--- src/rtl/othello_pkg.sv ---
// Shared Othello board definitions: cell codes, direction steps, board size
// and the flip sequencer state encoding.
package othello_pkg;

  localparam logic [1:0] CELL_EMPTY  = 2'b00;
  localparam logic [1:0] CELL_BLACK  = 2'b01;
  localparam logic [1:0] CELL_WHITE  = 2'b10;
  localparam logic [1:0] CELL_BORDER = 2'b11;

  localparam int STEP_U = -10;
  localparam int STEP_D = 10;
  localparam int STEP_L = -1;
  localparam int STEP_R = 1;

  localparam int BOARD_SIZE = 100;

  localparam logic [2:0] ST_IDLE      = 3'd0;
  localparam logic [2:0] ST_WR_ORIGIN = 3'd1;
  localparam logic [2:0] ST_SEL_DIR   = 3'd2;
  localparam logic [2:0] ST_READ      = 3'd3;
  localparam logic [2:0] ST_CHECK     = 3'd4;
  localparam logic [2:0] ST_FLIP      = 3'd5;
  localparam logic [2:0] ST_DONE      = 3'd6;

  function automatic logic [1:0] opponent(input logic [1:0] p);
    return ~p;
  endfunction

endpackage

--- src/rtl/flip_sequencer.sv ---
// Applies an already-validated Othello move: writes the placed disc, then walks
// each requested direction flipping opponent discs until a non-opponent cell.
module flip_sequencer
  import othello_pkg::*;
#(
  parameter int ADDR_W  = 7,
  parameter int MAX_RUN = 8
) (
  input  logic              clock,
  input  logic              reset,
  input  logic              start,
  input  logic [ADDR_W-1:0] origin_addr,
  input  logic [1:0]        player,
  input  logic [3:0]        dir_mask,
  input  logic [1:0]        mem_rdata,
  output logic [ADDR_W-1:0] mem_addr,
  output logic              mem_we,
  output logic [1:0]        mem_wdata,
  output logic              busy,
  output logic              done,
  output logic [5:0]        flip_count
);

  localparam int CW    = ADDR_W + 1;
  localparam int RUN_W = $clog2(MAX_RUN + 1);
  localparam logic signed [CW-1:0] LAST_CELL = CW'(BOARD_SIZE - 1);

  logic [2:0]              state;
  logic [ADDR_W-1:0]       origin_q;
  logic [1:0]              player_q;
  logic [3:0]              pend;
  logic signed [CW-1:0]    step_q;
  logic signed [CW-1:0]    cursor;
  logic [RUN_W-1:0]        run;

  logic signed [CW-1:0]    origin_ext;
  logic signed [CW-1:0]    sel_step;
  logic [3:0]              sel_clr;
  logic                    cursor_oob;

  assign origin_ext = $signed({1'b0, origin_q});

  // Off-board cursors behave like a border cell and are never put on the bus.
  assign cursor_oob = cursor[CW-1] || (cursor > LAST_CELL);

  always_comb begin
    sel_step = '0;
    sel_clr  = 4'b0000;
    if (pend[3]) begin
      sel_step = CW'(STEP_U);
      sel_clr  = 4'b1000;
    end else if (pend[2]) begin
      sel_step = CW'(STEP_D);
      sel_clr  = 4'b0100;
    end else if (pend[1]) begin
      sel_step = CW'(STEP_L);
      sel_clr  = 4'b0010;
    end else if (pend[0]) begin
      sel_step = CW'(STEP_R);
      sel_clr  = 4'b0001;
    end
  end

  always_ff @(posedge clock or negedge reset) begin
    if (!reset) begin
      state      <= ST_IDLE;
      origin_q   <= '0;
      player_q   <= '0;
      pend       <= '0;
      step_q     <= '0;
      cursor     <= '0;
      run        <= '0;
      flip_count <= '0;
    end else begin
      case (state)
        ST_IDLE: begin
          if (start) begin
            origin_q   <= origin_addr;
            player_q   <= player;
            pend       <= dir_mask;
            flip_count <= '0;
            state      <= ST_WR_ORIGIN;
          end
        end
        ST_WR_ORIGIN: state <= ST_SEL_DIR;
        ST_SEL_DIR: begin
          if (pend != 4'b0000) begin
            pend   <= pend & ~sel_clr;
            step_q <= sel_step;
            cursor <= origin_ext + sel_step;
            run    <= '0;
            state  <= ST_READ;
          end else begin
            state <= ST_DONE;
          end
        end
        ST_READ: state <= ST_CHECK;
        ST_CHECK: begin
          if (!cursor_oob && (mem_rdata == opponent(player_q)) &&
              (run < RUN_W'(MAX_RUN)))
            state <= ST_FLIP;
          else
            state <= ST_SEL_DIR;
        end
        ST_FLIP: begin
          flip_count <= flip_count + 6'd1;
          run        <= run + RUN_W'(1);
          cursor     <= cursor + step_q;
          state      <= ST_READ;
        end
        ST_DONE: state <= ST_IDLE;
        default: state <= ST_IDLE;
      endcase
    end
  end

  // Moore output decode.
  always_comb begin
    busy     = (state != ST_IDLE);
    done     = (state == ST_DONE);
    mem_we   = (state == ST_WR_ORIGIN) || (state == ST_FLIP);
    mem_addr = '0;
    case (state)
      ST_WR_ORIGIN: mem_addr = origin_q;
      ST_READ, ST_CHECK, ST_FLIP:
        mem_addr = cursor_oob ? '0 : cursor[ADDR_W-1:0];
      default: mem_addr = '0;
    endcase
  end

  assign mem_wdata = player_q;

endmodule

--- config.mk ---
export PLATFORM = asap7
export DESIGN_NAME = flip_sequencer
export DESIGN_NICKNAME = d
export VERILOG_FILES = /design/src/rtl/othello_pkg.sv /design/src/rtl/flip_sequencer.sv
export SDC_FILE = /design/constraint.sdc
export NUM_CORES = 1
export LEC_CHECK = 0
export ABC_CLOCK_PERIOD_IN_PS = 260
export BUFFER_PORTS_ARGS = -buffer_cell BUFx2_ASAP7_75t_R
export CORE_MARGIN = 0.75
export CORE_UTILIZATION = 28
export CORNER = BC
export CTS_CLUSTER_DIAMETER = 30
export DETAILED_ROUTE_END_ITERATION = 8
export REMOVE_ABC_BUFFERS = 1
export SYNTH_ARGS = -nofsm -noshare
export SYNTH_HDL_FRONTEND = slang
export SYNTH_SLANG_ARGS = --single-unit
--- constraint.sdc ---
# times in ps, capacitances in fF
create_clock -name clock -period 260 [get_ports clock]
set_clock_uncertainty 15 [all_clocks]
set_input_delay 52 -clock clock [delete_from_list [all_inputs] [get_ports clock]]
set_output_delay 52 -clock clock [all_outputs]
set_load 1 [all_outputs]
==> results of run 1 <==
timing repair:
action                     CTS  global route
gates resized for setup      7             0
pin swaps                    1             1
setup endpoints to repair    8             8
gates cloned                 0             0
setup buffers                1             1
hold buffers                 0             0
Yosys cell counts, types with 4 or more instances:
cell type | number | share of area, %
BUFx2 | 15 | 2.8
AOI21x1 | 5 | 1.5
AO21x1 | 40 | 8.9
OR2x2 | 7 | 1.6
AO32x1 | 4 | 1.2
AND3x1 | 26 | 5.8
DFFASRHQNx1 | 38 | 37
OR3x1 | 16 | 3.6
AND4x1 | 4 | 1.0
OA211x2 | 4 | 1.2
OAI22x1 | 9 | 3.3
OAI21x1 | 10 | 3.0
INVx1 | 35 | 3.9
OA21x2 | 10 | 2.6
BUFx6f | 4 | 1.5
NOR2x1 | 8 | 1.8
AND2x2 | 11 | 2.5
XNOR2x2 | 11 | 4.5
NAND2x1 | 13 | 2.9
path summary, 6_finish.rpt:
check                              startpoint            end  slack (ps)
worst max-delay path                cursor[2]    mem_addr[3]         -17
worst min-delay path              dir_mask[3]        pend[3]           6
worst max register to register      cursor[2]      cursor[6]         -13
worst min register to register  flip_count[5]  flip_count[5]          31
max in group asynchronous               reset         run[0]         186
min in group asynchronous               reset    origin_q[1]          14
worst register-to-register path: stages, from the launching register on:
cell         delay, ps
DFFASRHQNx1         43
BUFx3               18
OA222x2             23
OR3x1               23
INVx1               11
FAx1                22
NAND2x1             14
OA22x2              18
XNOR2x2             24
AO21x1              14
OR4x1               29
OAI21x1              6
metrics by stage:
stage	instance area [um^2]	util, %	TNS, ps	hold WS [ps]
after CTS	48.0	35.0	-131	4.98
after global routing	48.1	35.0	-193	3.15
after detailed placement	46.8	34.1	-6.23	30.7
final	48.1	35.0	-122	5.63
after floorplan	38.8	-	-22.9	20.1
after global placement	46.8	34.1	-2.60	30.3
final cells by class:
cell class	instances	area (um^2)
Fill cell	672	89.2
Multi-Input combinational cell	200	21.1
Sequential cell	38	14.4
Timing Repair Buffer	69	5.80
Tap cell	86	2.51
Tie cell	38	1.66
Inverter	37	1.65
Clock buffer	8	0.991
flip-flops by register name, indices dropped and copies added (netlist names):
name        cells
flip_count      6
state           3
step_q          4
mem_wdata       2
pend            4
run             4
cursor          8
origin_q        7
metal layers:
layer  global-route usage, %  share of wire, %
M2                      13.4                42
M4                      1.48               6.1
M5                      1.56               2.0
M7                         0                 0
M6                         0                 0
M3                      12.0                50
power by group through the flow:
stage	sequential (mW)	clock (mW)	combinational, mW
floorplan	0.479	0	0.893
global placement	0.430	0	1.24
detailed placement	0.433	0	1.24
CTS	0.425	0.169	1.26
global route	0.432	0.175	1.32
finish	0.425	0.166	1.26
logic make-up after synthesis:
logic type	Yosys count	synth area share, %
other	1	0.111
buffers and inverters	60	9.44
AOI/OAI and AO/OA	92	25.6
DFF	38	36.7
and+or+nand+nor	91	20.9
xor gates and xnor gates	13	5.31
adders and majority gates	4	1.90
==> run metrics, run 1 <==
status=finished, violations left; violated checks=setup timing; pin count of the biggest net entering global routing=39; DR WL M3=416 um; max-cap viol count=0; first-pass GRT wire length=1.33 mm; drt wl/cell=1.76 um; FF-to-FF path depth=11; Final nets=410; final hold viol count=0; Die ar.=178 um^2; clock root cell=BUFx4; Final Max Tran Viols=0; Synth warnings=1; Row Count=43; die height=13.3 um; Avg Vias per Cell=6.24; Tmin final=277 ps; die width=13.3 um; core area=137 um^2; CP max stage cell=DFFASRHQNx1; commonest non-fill, non-tap cell in the layout=AO21x1; pre-CTS setup slack=-6.23 ps; I/O pin total=36; Leak=25.5 nW; CTS tree=built; area delta synth->final=22.6%; fin crit share=107%; number of global-route vias before repair=2712; PwrDens=38600 nW/um^2; share of layout cells above drive strength 1=33.1%; DRC violations left=0; hold crit path type=in2reg; H-tree Lvls=2; DP HPWL=649 um; RSZ-0062 raised after global routing=true; Setup CP Type=reg2out; initial detailed-routing violation count=93; # diodes=0; WP data arrival=210 ps; Comb power frac=68.1%; Internal Pwr Total=1.09 mW; switching share of power=41.2%; final setup fails=8; Rel. slew slack=59.4%; Critical Path RT=193 ps; register bit total from synthesis=38; First-pass DRT Iterations=3; Peak VDD IR=6.86 mV; WP buf/inv=3; M2 WL=351 um; Critical Path Fanout Max=7; power share of the sequential group=22.9%; crit end category=primary output; Layout Cells excl Fill=476; M4 Wirelength=51 um; Initial Util=28.6%; Clk pwr share=9.0%; critical path's most frequent cell=BUFx3; most frequent cells in the layout=40 x AO21x1, 38 x DFFASRHQNx1, 38 x TIEHIx1, 38 x BUFx3, 35 x INVx1; Final ANT Viol Nets=0; post-synthesis cell area=39.2 um^2; Clock Tree Buf Depth=2; GPL Wtd Cong=0.564; gr usage total=5.84%; vias after detailed routing=2972; Clock Latency Late Sink=42 ps; Distinct cells, synth=38; Net Switching=0.765 mW; Async S/R FF share, synth=100%; Synth Instances=299; Startpoint Class=flip-flop; Levels on crit path=8; Final WS setup=-17.0 ps; Clock Sink Count=38; Top Family by Delay on Critical Path=buffers and inverters; worst hold stages=2; post-synthesis sequential area ratio=36.7%; Worst-path clk slew=17 ps; Crit path largest cell delay=43 ps; Worst-Margin Slew=130 ps; Final Power=1.86 mW; fmax=3610 MHz; Post-synth top flop=DFFASRHQNx1; dpl cells=466; worst-path cell chain=BUFx3, AND3x1, OR3x1, NAND2x1, AO21x1, BUFx6f, OAI22x1, BUFx3; Mapped Avg Cell Area=0.131 um^2; # port buffers=35; TritonCTS Buffers=5; final WL=837 um; overflow left after global routing=0
Note: power is estimated with default switching activity, not from simulation.
==> run 2, diff against run 1 <==
BUFFER_PORTS_ARGS = unset   (was -buffer_cell BUFx2_ASAP7_75t_R)
DONT_BUFFER_PORTS = 1   (was unset)
==> run metrics, run 2 (synthesis gave the netlist of run 1 again) <==
power share of the sequential group=24.1% (+1.2 points); vias after detailed routing=2968 (-0.13%); DP HPWL=655 um (+0.96%); die height=13.3 um (unchanged); largest register by flop count=cursor; top flop regs=cursor x8, origin_q x7, flip_count x6; Setup CP Type=reg2out; final hold viol count=0 (unchanged); Crit Reg-Reg Endpoint=cursor[6]; Worst-Margin Slew=135 ps (+4.73 ps); pre-CTS setup slack=-8.00 ps (-1.77 ps); WP data arrival=201 ps (-9 ps); Final Power=1.79 mW (-3.7%); GPL Wtd Cong=0.542 (-3.8%); Post-Route Setup TNS=-56.8 ps (+65.0 ps); Clk pwr share=7.1% (-1.9 points); fmax=3730 MHz (+3.4%); Levels on crit path=6 (-2); max-cap viol count=0 (unchanged); DRC violations left=0 (unchanged); Peak VDD IR=7.14 mV (+4.1%); Crit path largest cell delay=49 ps (+5 ps); CP Capture Point=mem_addr[0]; TritonCTS Buffers=5 (unchanged); I/O pin total=36 (unchanged); max reg flops=8 (unchanged); Tmin final=268 ps (-8.99 ps); switching share of power=42.5% (+1.2 points); gr usage total=6.00% (+0.16 points); pin count of the biggest net entering global routing=39 (unchanged); Row Count=43 (unchanged); DR WL M3=436 um (+4.8%); area delta synth->final=17.1%; Internal Pwr Total=1.03 mW (-5.7%); overflow left after global routing=0 (unchanged); Final nets=388 (-5.4%); status=finished, violations left; Final ANT Viol Nets=0 (unchanged); hold_ws=3.47 ps (-2.16 ps); first-pass GRT wire length=1.36 mm (+2.3%); fin crit share=103% (-3.5 points); Fillers=663 (-1.3%); Initial Util=28.6% (unchanged); final setup fails=8 (unchanged); Die ar.=178 um^2 (unchanged); most frequent cells in the layout=39 x AO21x1, 38 x DFFASRHQNx1, 38 x TIEHIx1; dpl cells=433 (-7.1%); Clock Tree Buf Depth=2 (unchanged); Critical Path RT=193 ps (about the same); Top Family by Delay on Critical Path=flip-flops; final WL=863 um (+3.1%); commonest non-fill, non-tap cell in the layout=AO21x1; initial detailed-routing violation count=110 (+18%); PwrDens=38900 nW/um^2 (+0.84%); core area=137 um^2 (unchanged); Worst-path clk slew=16 ps (about the same); M4 Wirelength=54 um (+5.9%); M2 WL=349 um (-0.57%); First-pass DRT Iterations=4 (+1); flop2flop setup slack=-7 ps (+7 ps); drt wl/cell=1.91 um (+8.3%); WP buf/inv=1 (-2); Critical Path Fanout Max=7 (unchanged); Layout Cells excl Fill=453 (-4.8%); # diodes=0 (unchanged); Final WS setup=-8.06 ps (+8.99 ps); crit end category=primary output; Final Max Tran Viols=0 (unchanged); number of global-route vias before repair=2752 (+1.5%); Rel. slew slack=57.9% (-1.5 points); worst-path cell chain=BUFx3, AND3x1, OR3x1, NAND2x1, AO21x2, OAI22x1; CP Launch Point=cursor[2]; CTS tree=built; die width=13.3 um (unchanged); FF-to-FF path depth=10 (-1); violated checks=setup timing; Comb power frac=68.8% (+0.7 points); # port buffers=0 (-100%); RR Startpoint=cursor[1]; Leak=23.4 nW (-8.0%); Clock Sink Count=38 (unchanged); RSZ-0062 raised after global routing=true; CP max stage cell=DFFASRHQNx1; Startpoint Class=flip-flop; H-tree Lvls=2 (unchanged); Net Switching=0.759 mW (-0.80%); Clock Latency Late Sink=42 ps (about the same); Avg Vias per Cell=6.55 (+4.9%); share of layout cells above drive strength 1=29.2% (-3.9 points); clock root cell=BUFx4; hold crit path type=in2reg
run 2: changes by cell type in the layout (fill, tap and decap cells not counted), sizes merged:
| cell | before | now |
|---|---|---|
| BUF | 77 | 54 |
run 2: what timing repair did:
action | CTS | global route
setup endpoints to repair | 8 | 8
setup buffers | 3 | 0
gates resized for setup | 1 | 0
hold buffers | 10 | 0
gates cloned | 0 | 0
hold endpoints to repair | 45 | 0
pin swaps | 5 | 1
run 2: per-stage QoR:
step	util [%]	area, um^2
floorplan	-	38.8
global placement	32.3	44.3
detailed placement	32.3	44.3
CTS	33.5	45.9
global route	33.5	45.9
finish	33.5	45.9
run 2: worst min path at each step:
| stage | startpoint | end | cells after the start |
|---|---|---|---|
| after global routing | origin_addr[1] | origin_q[1] | 2 |
| after global placement | reset | origin_q[1] | 0 |
| after floorplan | reset | cursor[0] | 0 |
| final | player[0] | mem_wdata[0] | 2 |
| after detailed placement | reset | origin_q[1] | 0 |
| after CTS | origin_addr[4] | origin_q[4] | 2 |
run 2: worst register-to-register path, stage by stage (launching register included):
cell         delay (ps)
DFFASRHQNx1          50
OA211x2              32
OR3x1                22
INVx1                11
FAx1                 19
NAND2x1              15
OA22x2               18
XNOR2x2              24
AO21x1               14
OR4x1                28
OAI21x1               7
run 2: area by class of cell:
class | count | area [um^2] | share of cell area, %
Sequential cell | 38 | 14.4 | 31.4
Multi-Input combinational cell | 200 | 21.1 | 45.9
Tie cell | 38 | 1.66 | 3.62
Clock buffer | 7 | 0.656 | 1.43
Inverter | 37 | 1.65 | 3.59
Tap cell | 86 | 2.51 | 5.46
Timing Repair Buffer | 47 | 3.97 | 8.63
run 2: per-layer routing:
metal	share of wire (%)	track usage [%]	vias to the layer above
M3	51	12.7	140
M5	2.5	1.44	0
M6	0	0	0
M2	40	13.4	1679
M1	-	-	1122
M4	6.3	1.57	27
M7	0	0	-
run 2: power groups by stage:
stage          clock network, mW  logic, mW  registers (mW)
3_5_place_dp                   0       1.20           0.437
3_3_place_gp                   0       1.19           0.435
2_1_floorplan                  0      0.893           0.479
4_1_cts                    0.128       1.23           0.431
6_report                   0.126       1.23           0.431
5_1_grt                    0.135       1.28           0.438
==> run 3, diff against run 2 <==
CORE_UTILIZATION = 48   (was 28)
PLACE_DENSITY = 0.68   (was unset)
==> run metrics, run 3 (synthesis gave the netlist of run 1 again) <==
Hold Startpoint=start; CTS tree=built; Startpoint Class=flip-flop; largest register by flop count=cursor; final core utilization=56.5% (+23 points); Tmin final=270 ps (+2.20 ps); TritonCTS Buffers=5 (unchanged); top flop regs=cursor x8, origin_q x7, flip_count x6; Internal Pwr Total=1.04 mW (+1.3%); Setup CP Type=reg2reg; Worst-Margin Slew=126 ps (-8.45 ps); max-cap viol count=0 (unchanged); final hold viol count=0 (unchanged); Worst-path clk slew=27 ps (+10 ps); Critical Path Fanout Max=3 (-4); PwrDens=39600 nW/um^2 (+1.7%); Final Max Tran Viols=0 (unchanged); Final nets=386 (-0.52%); fin crit share=104% (+0.85 points); Initial Util=48.8% (+20 points); Fillers=447 (-33%); status=finished, violations left; drt wl/cell=1.81 um (-5.2%); power share of the sequential group=24.1% (about the same); Crit Reg-Reg Endpoint=cursor[6]; Hold EP=mem_wdata[1]; area delta synth->final=15.8%; worst-path cell chain=OA211x2, OR3x1, INVx1, FAx1, NAND2x1, OA22x2, XNOR2x2, AO21x1, OR4x1, OAI21x1; Die ar.=111 um^2 (-38%); DP HPWL=589 um (-10%); RSZ-0062 raised after global routing=true; number of global-route vias before repair=2580 (-6.3%); WP data arrival=280 ps (+79 ps); RR Startpoint=cursor[1]; fmax=3700 MHz (-0.81%); H-tree Lvls=2 (unchanged); Net Switching=0.756 mW (-0.39%); I/O pin total=36 (unchanged); GPL Wtd Cong=0.568 (+4.8%); worst hold stages=2 (unchanged); core area=80.4 um^2 (-41%); commonest non-fill, non-tap cell in the layout=AO21x1; Final ANT Viol Nets=0 (unchanged); flop2flop setup slack=-10 ps (-4 ps); Critical Path RT=270 ps (+77 ps); violated checks=setup timing; Clock Tree Buf Depth=2 (unchanged); clock root cell=BUFx2; Clk pwr share=8.2% (+1.1 points); die height=10.5 um (-21%); CP max stage cell=DFFASRHQNx1; area of the multi-input gates=21.1 um^2 (unchanged); First-pass DRT Iterations=3 (-1); first-pass GRT wire length=1.27 mm (-6.6%); hold_ws=3.48 ps (+0.0147 ps); # port buffers=0 (unchanged); # diodes=0 (unchanged); switching share of power=42.1% (-0.40 points); Peak VDD IR=8.74 mV (+22%); final WL=780 um (-9.6%); Crit path largest cell delay=49 ps (about the same); share of layout cells above drive strength 1=29.0% (-0.19 points); Leak=23.5 nW (+0.29%); Final WS setup=-10.3 ps (-2.20 ps); overflow left after global routing=0 (unchanged); Rel. slew slack=60.5% (+2.6 points); DRC violations left=0 (unchanged); hold crit path type=in2reg; Reg area=14.4 um^2 (unchanged); die width=10.5 um (-21%); final setup fails=8 (unchanged); crit end category=flip-flop; max reg flops=8 (unchanged); initial detailed-routing violation count=50 (-55%); vias after detailed routing=2903 (-2.2%); most frequent cells in the layout=39 x AO21x1, 38 x DFFASRHQNx1, 38 x TIEHIx1; pin count of the biggest net entering global routing=39 (unchanged); Clock Latency Late Sink=39 ps (-2 ps); Comb power frac=67.7% (-1.1 points); Avg Vias per Cell=6.72 (+2.6%); FF-to-FF path depth=10 (unchanged); gr usage total=8.89% (+2.9 points); Row Count=33 (-23%); Clock Sink Count=38 (unchanged)
==> run 3: metal layers <==
layer / wire length (um) / GRT usage (%) / vias up / part of all wire, %
M7: 0 / 0 / - / 0
M6: 0 / 0 / 0 / 0
M5: 25 / 2.51 / 0 / 3.2
M4: 50 / 1.75 / 25 / 6.4
M3: 370 / 17.0 / 133 / 47
M2: 333 / 22.2 / 1626 / 43
M1: - / - / 1119 / -
==> run 3: worst max-delay path by stage <==
| stage | start | endpoint | slack (ps) | cells past startpoint |
|---|---|---|---|---|
| after floorplan | cursor[1] | cursor[6] | -21 | 10 |
| after global placement | cursor[2] | cursor[6] | -2 | 10 |
| after detailed placement | cursor[1] | cursor[6] | -5 | 10 |
| after CTS | cursor[1] | cursor[6] | -10 | 10 |
| after global routing | cursor[2] | cursor[6] | -21 | 10 |
| final | cursor[1] | cursor[6] | -10 | 10 |
==> run 3: power by group through the flow <==
stage	Sequential, mW	Combinational [mW]	Clock, mW
3_5_place_dp	0.440	1.18	0
3_3_place_gp	0.437	1.17	0
2_1_floorplan	0.479	0.893	0
4_1_cts	0.433	1.21	0.148
5_1_grt	0.442	1.27	0.155
6_report	0.434	1.22	0.147
==> run 3: per-stage QoR <==
stage	total power [mW]	cells	worst slack, ps	area, um^2	TNS (ps)
2_1_floorplan	1.37	313	-21.3	38.8	-22.9
3_3_place_gp	1.61	410	-2.33	43.5	-2.33
3_5_place_dp	1.62	410	-5.33	43.5	-5.33
4_1_cts	1.79	432	-10.3	45.4	-64.9
5_1_grt	1.87	432	-20.8	45.4	-136
6_report	1.80	432	-10.3	45.4	-71.1
==> run 3: critical path, delay by kind of cell (launching register included) <==
| family | cells | cell delay (ps) |
|---|---|---|
| AO/OA/AOI/OAI | 4 | 71 |
| AND/OR/NAND/NOR | 3 | 65 |
| flip-flops | 1 | 49 |
| XOR/XNOR | 1 | 24 |
| adder cells (fa/ha/maj) | 1 | 21 |
| buffers and inverters | 1 | 11 |
==> run 3: area by class of cell <==
cell class,count,share of cell area (%)
tie cells,38,3.66
well taps,66,4.24
multi-input cells,200,46.5
repair buffers,45,8.44
clock buffers,8,1.86
inverters,37,3.63
flip-flops and latches,38,31.7
==> run 3: repair_timing <==
action	4_1_cts	5_1_grt
setup buffers	3	0
resized for setup	1	0
pin swaps	1	2
endpoints found under the hold margin	45	0
endpoints found under the setup margin	8	8
hold buffers	11	0
